<file path="src/rtl/imem_if.sv">
// Instruction-memory fetch bus.
//   imem_req   : fetch request, held until imem_ack
//   imem_addr  : word address of the fetch, stable while imem_req=1
//   imem_rdata : instruction word, valid when imem_ack=1
//   imem_ack   : one-cycle completion strobe
// master = fetch unit, slave = instruction memory.
interface imem_if #(
  parameter int ADDR_W = 16
);
  logic              imem_req;
  logic [ADDR_W-1:0] imem_addr;
  logic [15:0]       imem_rdata;
  logic              imem_ack;

  modport master (output imem_req, output imem_addr, input imem_rdata, input imem_ack);
  modport slave  (input imem_req, input imem_addr, output imem_rdata, output imem_ack);
endinterface

</file>
<file path="src/rtl/instr_fetch_unit.sv">
// Instruction fetch front end for the Controller.
// Fetches 16-bit instructions over the imem req/ack bus into an instruction
// register, presents Opcode = IR[15:12], and at retire computes the next PC
// from the Controller's Branch / Branch_not / PC_write and the ALU zero flag.
// Ports:
//   clk, rst     : clock, synchronous active-high reset
//   imem         : imem_if master (req/addr out, rdata/ack in)
//   Opcode       : IR[15:12]
//   instr        : full instruction register
//   instr_valid  : IR holds the instruction currently being issued
//   stall        : datapath not ready to retire the current instruction
//   Branch, Branch_not, PC_write, zero : next-PC controls, sampled at retire
//   pc           : current PC
module instr_fetch_unit #(
  parameter int              ADDR_W   = 16,
  parameter logic [ADDR_W-1:0] RESET_PC = '0
) (
  input  logic              clk,
  input  logic              rst,
  imem_if.master            imem,
  output logic [3:0]        Opcode,
  output logic [15:0]       instr,
  output logic              instr_valid,
  input  logic              stall,
  input  logic              Branch,
  input  logic              Branch_not,
  input  logic              PC_write,
  input  logic              zero,
  output logic [ADDR_W-1:0] pc
);

  typedef enum logic [1:0] {S_IDLE, S_FETCH, S_ISSUE} state_t;

  state_t            state_q, state_d;
  logic [ADDR_W-1:0] pc_q, pc_d;
  logic [15:0]       ir_q, ir_d;
  logic              req_q, req_d;
  logic              vld_q, vld_d;
  logic              taken;
  logic [ADDR_W-1:0] offset;

  always_comb begin
    state_d = state_q;
    pc_d    = pc_q;
    ir_d    = ir_q;
    req_d   = req_q;
    vld_d   = vld_q;
    // Both branch bits set resolves to taken regardless of zero.
    taken   = (Branch & zero) | (Branch_not & ~zero);
    offset  = ADDR_W'($signed(ir_q[7:0]));
    case (state_q)
      S_IDLE: begin
        state_d = S_FETCH;
        req_d   = 1'b1;
        vld_d   = 1'b0;
      end
      S_FETCH: begin
        if (imem.imem_ack) begin
          ir_d    = imem.imem_rdata;
          state_d = S_ISSUE;
          req_d   = 1'b0;
          vld_d   = 1'b1;
        end
      end
      S_ISSUE: begin
        // ack is ignored here; only a retire moves us on.
        if (!stall) begin
          state_d = S_FETCH;
          req_d   = 1'b1;
          vld_d   = 1'b0;
          if (PC_write)
            pc_d = pc_q + ADDR_W'(1) + (taken ? offset : '0);
        end
      end
      default: begin
        state_d = S_IDLE;
        req_d   = 1'b0;
        vld_d   = 1'b0;
      end
    endcase
  end

  always_ff @(posedge clk) begin
    if (rst) begin
      state_q <= S_IDLE;
      pc_q    <= RESET_PC;
      ir_q    <= '0;
      req_q   <= 1'b0;
      vld_q   <= 1'b0;
    end else begin
      state_q <= state_d;
      pc_q    <= pc_d;
      ir_q    <= ir_d;
      req_q   <= req_d;
      vld_q   <= vld_d;
    end
  end

  assign imem.imem_req  = req_q;
  assign imem.imem_addr = pc_q;
  assign Opcode         = ir_q[15:12];
  assign instr          = ir_q;
  assign instr_valid    = vld_q;
  assign pc             = pc_q;

endmodule

</file>
<file path="src/flat_wrapper.sv">
// flat-port wrapper written by rule: the top's interface ports become plain ports
module instr_fetch_unit_flat 
#(
  parameter int              ADDR_W   = 16,
  parameter logic [ADDR_W-1:0] RESET_PC = '0
)
  (clk, rst, Opcode, instr, instr_valid, stall, Branch, Branch_not, PC_write, zero, pc, imem_imem_req, imem_imem_addr, imem_imem_rdata, imem_imem_ack);
  imem_if #(.ADDR_W(ADDR_W)) imem_i ();
  input  logic clk;
  input  logic rst;
  output logic [3:0] Opcode;
  output logic [15:0] instr;
  output logic instr_valid;
  input  logic stall;
  input  logic Branch;
  input  logic Branch_not;
  input  logic PC_write;
  input  logic zero;
  output logic [ADDR_W-1:0] pc;
  output wire logic [$bits(imem_i.imem_req)-1:0] imem_imem_req;
  output wire logic [$bits(imem_i.imem_addr)-1:0] imem_imem_addr;
  input wire logic [$bits(imem_i.imem_rdata)-1:0] imem_imem_rdata;
  input wire logic [$bits(imem_i.imem_ack)-1:0] imem_imem_ack;
  assign imem_imem_req = imem_i.imem_req;
  assign imem_imem_addr = imem_i.imem_addr;
  assign imem_i.imem_rdata = imem_imem_rdata;
  assign imem_i.imem_ack = imem_imem_ack;
  instr_fetch_unit #(.ADDR_W(ADDR_W), .RESET_PC(RESET_PC)) u_core (.clk(clk), .rst(rst), .imem(imem_i), .Opcode(Opcode), .instr(instr), .instr_valid(instr_valid), .stall(stall), .Branch(Branch), .Branch_not(Branch_not), .PC_write(PC_write), .zero(zero), .pc(pc));
endmodule
</file>
<file path="config.mk">
export PLATFORM = ihp-sg13g2
export DESIGN_NAME = instr_fetch_unit_flat
export DESIGN_NICKNAME = d
export VERILOG_FILES = /design/src/rtl/imem_if.sv /design/src/rtl/instr_fetch_unit.sv /design/src/flat_wrapper.sv
export SDC_FILE = /design/constraint.sdc
export NUM_CORES = 1
export LEC_CHECK = 0
export ABC_AREA = 1
export BUFFER_PORTS_ARGS = -buffer_cell sg13g2_buf_2
export CAP_MARGIN = 5
export CORE_MARGIN = 22
export CORE_UTILIZATION = 33
export DETAILED_ROUTE_END_ITERATION = 10
export PLACE_DENSITY_LB_ADDON = 0.08
export SLEW_MARGIN = 0
export SYNTH_ARGS = -nofsm -noshare
export SYNTH_HDL_FRONTEND = slang
export SYNTH_SLANG_ARGS = --single-unit
</file>
<file path="constraint.sdc">
create_clock -name clk -period 2.1 [get_ports clk]
set_input_delay 0.315 -clock clk [delete_from_list [all_inputs] [get_ports clk]]
set_output_delay 0.315 -clock clk [all_outputs]
set_load 0.02 [all_outputs]
</file>
==> qor.csv, run 1 <==
metric;value;unit
crit_top_cell;nand2_2;
grtUsageTotal;4.98;%
drv_slew;0;
cts_made_buffers;9;
ant_nets;0;
slowest_stage;buf_1;
fin_ws;248;ps
crit_family;simple AND/OR/NAND/NOR gates;
cp_data_required_time;2210;ps
path_max_fanout;6;
first_pass_iters;4;
htreeDepth;3;
route.metal3.wl;3.32;mm
dp_hpwl;6.51;mm
grt_overflow;0;
antennaDiodeCount;0;
routed_wirelength;7.90;mm
postCtsHoldBufs;0;
mostFrequentLayoutCells;buf_2, a21oi_1, o21ai_1;
num_tap_cells;0;
p_clk_share;23.2;%
crit_type;input port to flip-flop;
final_common_cell;buf_2;
std_cell_rows;28;
via_count;1798;
finClkSkew;2.33;ps
grt_pass1_vias;1935;
p_sw_share;19.0;%
rsz0062_at_grt;false;
internal_power;1.13;mW
start_util;33.3;%
routed_via_density;4.79;
cp.arrival;1960;ps
worst_setup_path_start_kind;input port;
clock_sinks;34;
die_x;151;um
drive_above_1_share;29.1;%
hold_path.class;input port to flip-flop;
yosysWarnings;1;
hp-start;rst;
n_fill_cell;767;
peakVddDrop;2100;uV
drv_fanout;0;
ys_seq_elements;34;
worst_pin_slew;205;ps
gp_congestion;0.518;
grt_max_degree;9;
cap_viol_max_count;0;
clockBufferDepth;2;
slew_headroom;91.8;%
initialDrtViolationCount;46;
routed-wl-metal4;42;um
routedWlPerCell;21.1;um
regArea;0.00167;mm2
p_seq_share;66.2;%
tns;0;ps
syn_area_per_cell;14.3;um2
dieArea;0.0227;mm2
setup_violations;0;
path_cells;buf_2 > inv_2 > nand2_2 > nand2_2 > buf_1 > nand3_1 > nor2b_2 > nand2_2 > nand2_2 > nand2_2 > nand2_2 > nand2_2 > nand3_1 > nand3_1 > nand3_1 > nand3_1 > nand2_2 > nand3_1 > nand2_2 > nand3_1 > nand2_1 > nand2_2 > nand2_2 > a21oi_2;
place_worst_setup_slack;11.2;ps
wirelength_metal2;4.54;mm
synth.distinct_cells;26;
core_area;0.0113;mm2
finalPower;1.40;mW
crit_start;zero;
power_frac_comb;10.6;%
end_kind;flip-flop;
post-cts-setup-buffers;0;
syn_area;0.00375;mm2
fmax;540;MHz
num_io_pins;78;
drc_errors;0;
antenna_found_initial;0;
switchingPower;267;uW
synth_seq_area_share;44.4;%
final_nets;395;
io_buffers;77;
fp.dieH;151;um
critPathBufInv;3;
grt_pass1_wl;12.1;mm
syn_inst;262;
finalHoldViolCount;0;
multi_input_area;0.00164;mm2
r2r-start;u_core.instr[0];
outcome;finished, final reports clean;
cts_tree;built;
fin_crit;1850;ps
cts-root-buf;buf_4;
slowest_delay;140;ps
fin_crit_sh;88.2;%
p_leak;422;nW
power_density;297;mW/mm2
clk_latency;220;ps
cts-resized-gates;0;
clk_pin_slew_worst_paths;40;ps
area_growth;25.5;%
-- registers in the layout (all words and copies together), names as in the netlist --
signal,flops
u_core.instr,16
u_core.state_q,1
u_core.instr_valid,1
u_core.imem.imem_addr,16
-- metrics by stage --
step / std cells / hold slack, ps / cell area, um2 / util (%)
after floorplan: 295 / 325 / 3990 / -
after global placement: 360 / 276 / 4550 / 40.3
after detailed placement: 360 / 281 / 4550 / 40.3
after CTS: 375 / 230 / 4710 / 41.8
after global routing: 375 / 213 / 4710 / 41.8
final: 375 / 238 / 4710 / 41.8
-- worst paths after layout --
kind / end / slack [ps] / cells past startpoint
setup / recovery: u_core.imem.imem_addr[14] / 250 / 24
hold / removal: u_core.instr_valid / 240 / 2
setup reg to reg: u_core.imem.imem_addr[14] / 320 / 21
hold reg to reg: u_core.instr[8] / 290 / 2
-- area by class of cell --
class / count / area share [%]
Timing Repair Buffer: 96 / 17.8
Tie cell: 34 / 5.24
Clock inverter: 6 / 0.693
Inverter: 28 / 3.27
Clock buffer: 9 / 2.77
Sequential cell: 34 / 35.4
Multi-Input combinational cell: 168 / 34.9
-- cells by family after synthesis --
group	synth area share, %
compound gates	19.3
simple gates	17.2
other cells	0.193
buf+inv	11.6
xor+xnor	7.35
flops	44.4
-- per-layer routing --
| layer | global-route usage, % | share of wire, % |
|---|---|---|
| Metal5 | 0 | 0 |
| Metal4 | 0 | 0.53 |
| Metal3 | 7.84 | 42 |
| Metal2 | 12.6 | 57 |
-- cells in the mapped netlist (all sizes together) --
| library cell | n | area [um2] |
|---|---|---|
| xnor2 | 15 | 218 |
| dlygate4sd2 | 1 | 14.5 |
| a22oi | 1 | 10.8 |
| buf | 30 | 269 |
| nor2b | 5 | 56.2 |
| o21ai | 37 | 336 |
| nand3 | 16 | 145 |
| nand2b | 4 | 36.3 |
| tiehi | 1 | 7.26 |
| a21o | 1 | 12.7 |
| nand2 | 37 | 327 |
| nor3 | 1 | 9.07 |
| dfrbpq | 34 | 1670 |
| a21oi | 39 | 365 |
| and3 | 1 | 12.7 |
| nand4 | 1 | 10.9 |
| xor2 | 4 | 58.1 |
| nor2 | 6 | 47.2 |
| inv | 28 | 154 |
-- power groups by stage --
stage,combinational (mW),sequential [mW],clock [mW]
final,0.149,0.927,0.325
after global routing,0.167,0.929,0.374
after CTS,0.151,0.927,0.343
after detailed placement,0.151,0.938,0
after global placement,0.149,0.937,0
after floorplan,0.0820,0.949,0
Note: power is estimated with default switching activity, not from simulation.
==> run 2: changes to the inputs <==
Settings changed: CORE_UTILIZATION 33 to 45.
==> run 2 against run 1 <==
Net effect: first-iteration DRC count rose by 67%; worst setup slack got worse by 22 ps; clock power barely moved; combinational power barely moved; sequential share of layout area fell by 0.054 points; via count rose by 2.8%; count of clock-buffer cells in the layout did not move; register-to-register slack improved by 20 ps; critical path depth did not move; critical path type unchanged; largest power group unchanged.
==> qor.csv, run 2 (synthesis gave the netlist of run 1 again) <==
metric;value;unit
outcome;finished, final reports clean;
hold_path.class;input port to flip-flop;
std_cell_rows;23;
final_common_cell;buf_2;
final_nets;396;
slowest_stage;buf_1;
routed_via_density;4.92;
htreeDepth;3;
mostFrequentLayoutCells;buf_2, a21oi_1, o21ai_1;
core_area;0.00793;mm2
grt_pass1_wl;11.2;mm
routed_wirelength;7.56;mm
power_density;297;mW/mm2
slew_headroom;92.1;%
grt_max_degree;9;
drc_errors;0;
cp.arrival;1980;ps
io_buffers;77;
grt_busiest_layer;Metal2;
area_growth;25.7;%
finalHoldViolCount;0;
gr-usage-metal4;0;%
clockBufferDepth;2;
fin_crit_sh;89.2;%
setup_violations;0;
grt_overflow;0;
clock_sinks;34;
timing.hold.ws;232;ps
n_fill_cell;454;
fmax;534;MHz
cts-root-buf;buf_4;
antennaDiodeCount;0;
clk_pin_slew_worst_paths;40;ps
drive_above_1_share;29.0;%
start_util;47.3;%
post-cts-setup-buffers;0;
tns;0;ps
p_leak;223;nW
cap_viol_max_count;0;
grt.metal3_usage;9.62;%
hold_depth;2;
worst_pin_slew;198;ps
end_kind;flip-flop;
cts_tree;built;
finalPower;1.40;mW
cp_data_required_time;2210;ps
crit_type;input port to flip-flop;
path_max_fanout;8;
gp_congestion;0.539;
postCtsHoldBufs;0;
num_io_pins;78;
grtUsageTotal;5.79;%
grt_pass1_vias;1853;
cts-resized-gates;0;
utilization;59.5;%
via_count;1849;
finClkSkew;4.74;ps
cts_made_buffers;9;
worst_setup_path_start_kind;input port;
num_tap_cells;0;
first_pass_iters;4;
r2r.worst_path.cells;21;
peakVddDrop;4380;uV
die_x;135;um
antenna_found_initial;0;
ant_nets;0;
crit_top_cell;nand2_2;
path_cells;buf_2 > inv_2 > nand2_2 > nand2_2 > buf_1 > a21oi_1 > nor2b_2 > nand2_2 > nand2_2 > nand2_2 > nand2_2 > nand2_2 > nand3_1 > nand3_1 > nand3_1 > nand3_1 > nand2_2 > nand3_1 > nand2_2 > nand3_1 > nand2_1 > nand2_2 > nand2_2 > a21oi_2;
fin_area;0.00472;mm2
fin_crit;1870;ps
slowest_delay;170;ps
clk_latency;230;ps
placed_cell_area;0.00455;mm2
dp_hpwl;6.22;mm
drv_slew;0;
drv_fanout;0;
routedWlPerCell;20.1;um
dieArea;0.0183;mm2
rsz0062_at_grt;false;
initialDrtViolationCount;77;
fp.dieH;135;um
use_metal2;14.1;%
run 2: worst paths after layout:
kind              slack [ps]                   endpoint             start
hold reg to reg          290           u_core.instr[10]  u_core.instr[10]
setup / recovery         230  u_core.imem.imem_addr[14]              zero
setup reg to reg         340  u_core.imem.imem_addr[14]   u_core.instr[0]
hold / removal           230         u_core.instr_valid               rst
run 2: worst max-delay path: cells and delay by family:
family | cells | cell delay (ps)
compound gates | 2 | 170
buf+inv | 3 | 270
simple gates | 19 | 1240
run 2: through the flow:
step                setup slack [ps]  cells
global route                    39.3    376
detailed placement             -18.8    361
global placement                61.4    361
floorplan                        252    295
CTS                              218    376
finish                           226    376
run 2: per-layer routing:
metal	part of all wire, %	wire length (um)
Metal2	53	4000
Metal3	47	3530
Metal4	0.48	36
Metal5	0	0
run 2: final cells by class:
class / instances / area, um2 / share of cell area, %
sequential: 34 / 1670 / 35.3
tie: 34 / 247 / 5.23
multi-input combinational: 168 / 1640 / 34.8
clock buffer: 9 / 131 / 2.77
clock inverter: 6 / 32.7 / 0.692
inverter: 28 / 154 / 3.27
timing repair buffer: 97 / 844 / 17.9
run 2: report_power, final:
part | total (mW) | switching, mW | internal, mW
sequential | 0.926 | 0.0151 | 0.911
combinational | 0.148 | 0.0911 | 0.0569
clock | 0.326 | 0.160 | 0.165
==> run 3: changes to the inputs <==
Clock period 2.1 ns to 2.4 ns, I/O delays scaled along.
==> run 3 against run 2 <==
Net effect: critical path depth up 1; die area unchanged; sequential cell count unchanged; worst setup slack better by 220 ps; wire length down 0.22%; sequential share of layout area up 0.27 points; count of clock-buffer cells in the layout unchanged; final area down 0.77%; final cell count down 1.3%; sequential power down 12%.
==> qor.csv, run 3 (synthesis gave the netlist of run 1 again) <==
metric;value;unit
outcome;finished, final reports clean;
grt_max_degree;9;
area_growth;24.7;%
final_nets;391;
p_leak;226;nW
routedWlPerCell;20.3;um
slowest_stage;o21ai_1;
cp_data_required_time;2490;ps
finClkSkew;5.45;ps
cts_tree;built;
fin_crit;1950;ps
clk_pin_slew_worst_paths;40;ps
hold_path.class;input port to flip-flop;
ant_nets;0;
peakVddDrop;4550;uV
power_density;260;mW/mm2
fmax;512;MHz
clockBufferDepth;2;
end_kind;flip-flop;
std_cell_rows;23;
clock_sinks;34;
critPathBufInv;2;
antenna_found_initial;0;
die_x;135;um
cap_viol_max_count;0;
start_util;47.3;%
cts_made_buffers;9;
grt_pass1_vias;1880;
drive_above_1_share;29.4;%
post-cts-setup-buffers;0;
slowest_delay;180;ps
crit_family;simple AND/OR/NAND/NOR gates;
gp_congestion;0.529;
cts-root-buf;buf_4;
cp.arrival;2050;ps
final_common_cell;buf_2;
drc_errors;0;
n_fill_cell;463;
cts-resized-gates;0;
drv_slew;0;
worst_setup_path_start_kind;input port;
crit_top_cell;nand2_2;
dieArea;0.0183;mm2
timing.hold.ws;286;ps
via_count;1806;
crit_type;input port to flip-flop;
rsz0062_at_grt;false;
fin_crit_sh;81.4;%
htreeDepth;3;
setup_violations;0;
fin_area;0.00468;mm2
fp.dieH;135;um
path_max_fanout;8;
core_area;0.00793;mm2
dp_hpwl;6.25;mm
slew_headroom;92.3;%
num_tap_cells;0;
antennaDiodeCount;0;
num_io_pins;78;
grt_pass1_wl;11.8;mm
routed_via_density;4.87;
routed_wirelength;7.55;mm
postCtsHoldBufs;0;
placed_cell_area;0.00452;mm2
initialDrtViolationCount;85;
first_pass_iters;4;
clk_latency;220;ps
tns;0;ps
worst_pin_slew;193;ps
grt_overflow;0;
drv_fanout;0;
io_buffers;77;
grtUsageTotal;5.95;%
mostFrequentLayoutCells;buf_2, a21oi_1, o21ai_1;
finalHoldViolCount;0;
==> run 3: changes by cell type in the layout (fill, tap and decap cells not counted), sizes merged <==
cell  delta
buf      -5
==> run 3: path summary, 6_finish.rpt <==
check,endpoint,slack (ps),depth (start not counted),startpoint
worst max register to register,u_core.imem.imem_addr[14],600,21,u_core.instr[0]
worst max-delay path,u_core.imem.imem_addr[14],450,25,zero
worst min register to register,u_core.instr[8],290,2,u_core.instr[8]
worst min-delay path,u_core.instr_valid,290,2,rst
==> run 3: cell type report <==
| type | instances | area, um2 | share of cell area, % |
|---|---|---|---|
| Sequential cell | 34 | 1670 | 35.6 |
| Multi-Input combinational cell | 168 | 1640 | 35.1 |
| Timing Repair Buffer | 92 | 807 | 17.2 |
| Tie cell | 34 | 247 | 5.27 |
| Inverter | 28 | 154 | 3.29 |
| Clock buffer | 9 | 131 | 2.79 |
| Clock inverter | 6 | 32.7 | 0.698 |
==> run 3: power breakdown <==
part | internal [mW] | switching, mW | total [mW]
Clock | 0.145 | 0.131 | 0.276
Combinational | 0.0494 | 0.0798 | 0.129
Sequential | 0.797 | 0.0134 | 0.811
==> run 3: layer usage <==
| layer | wire length (um) | GRT usage (%) | share of wire [%] | vias up |
|---|---|---|---|---|
| Metal2 | 3970 | 14.9 | 53 | 744 |
| Metal5 | 0 | 0 | 0 | - |
| Metal4 | 118 | 0 | 1.6 | 0 |
| Metal1 | - | - | - | 1043 |
| Metal3 | 3460 | 9.52 | 46 | 19 |
==> run 3: metrics by stage <==
stage,cells,setup WS (ps),power (mW),util [%]
2_1_floorplan,295,507,0.903,-
3_3_place_gp,356,224,0.949,57.0
3_5_place_dp,356,211,0.951,57.0
4_1_cts,371,443,1.23,59.0
5_1_grt,371,235,1.27,59.0
6_report,371,446,1.22,59.0
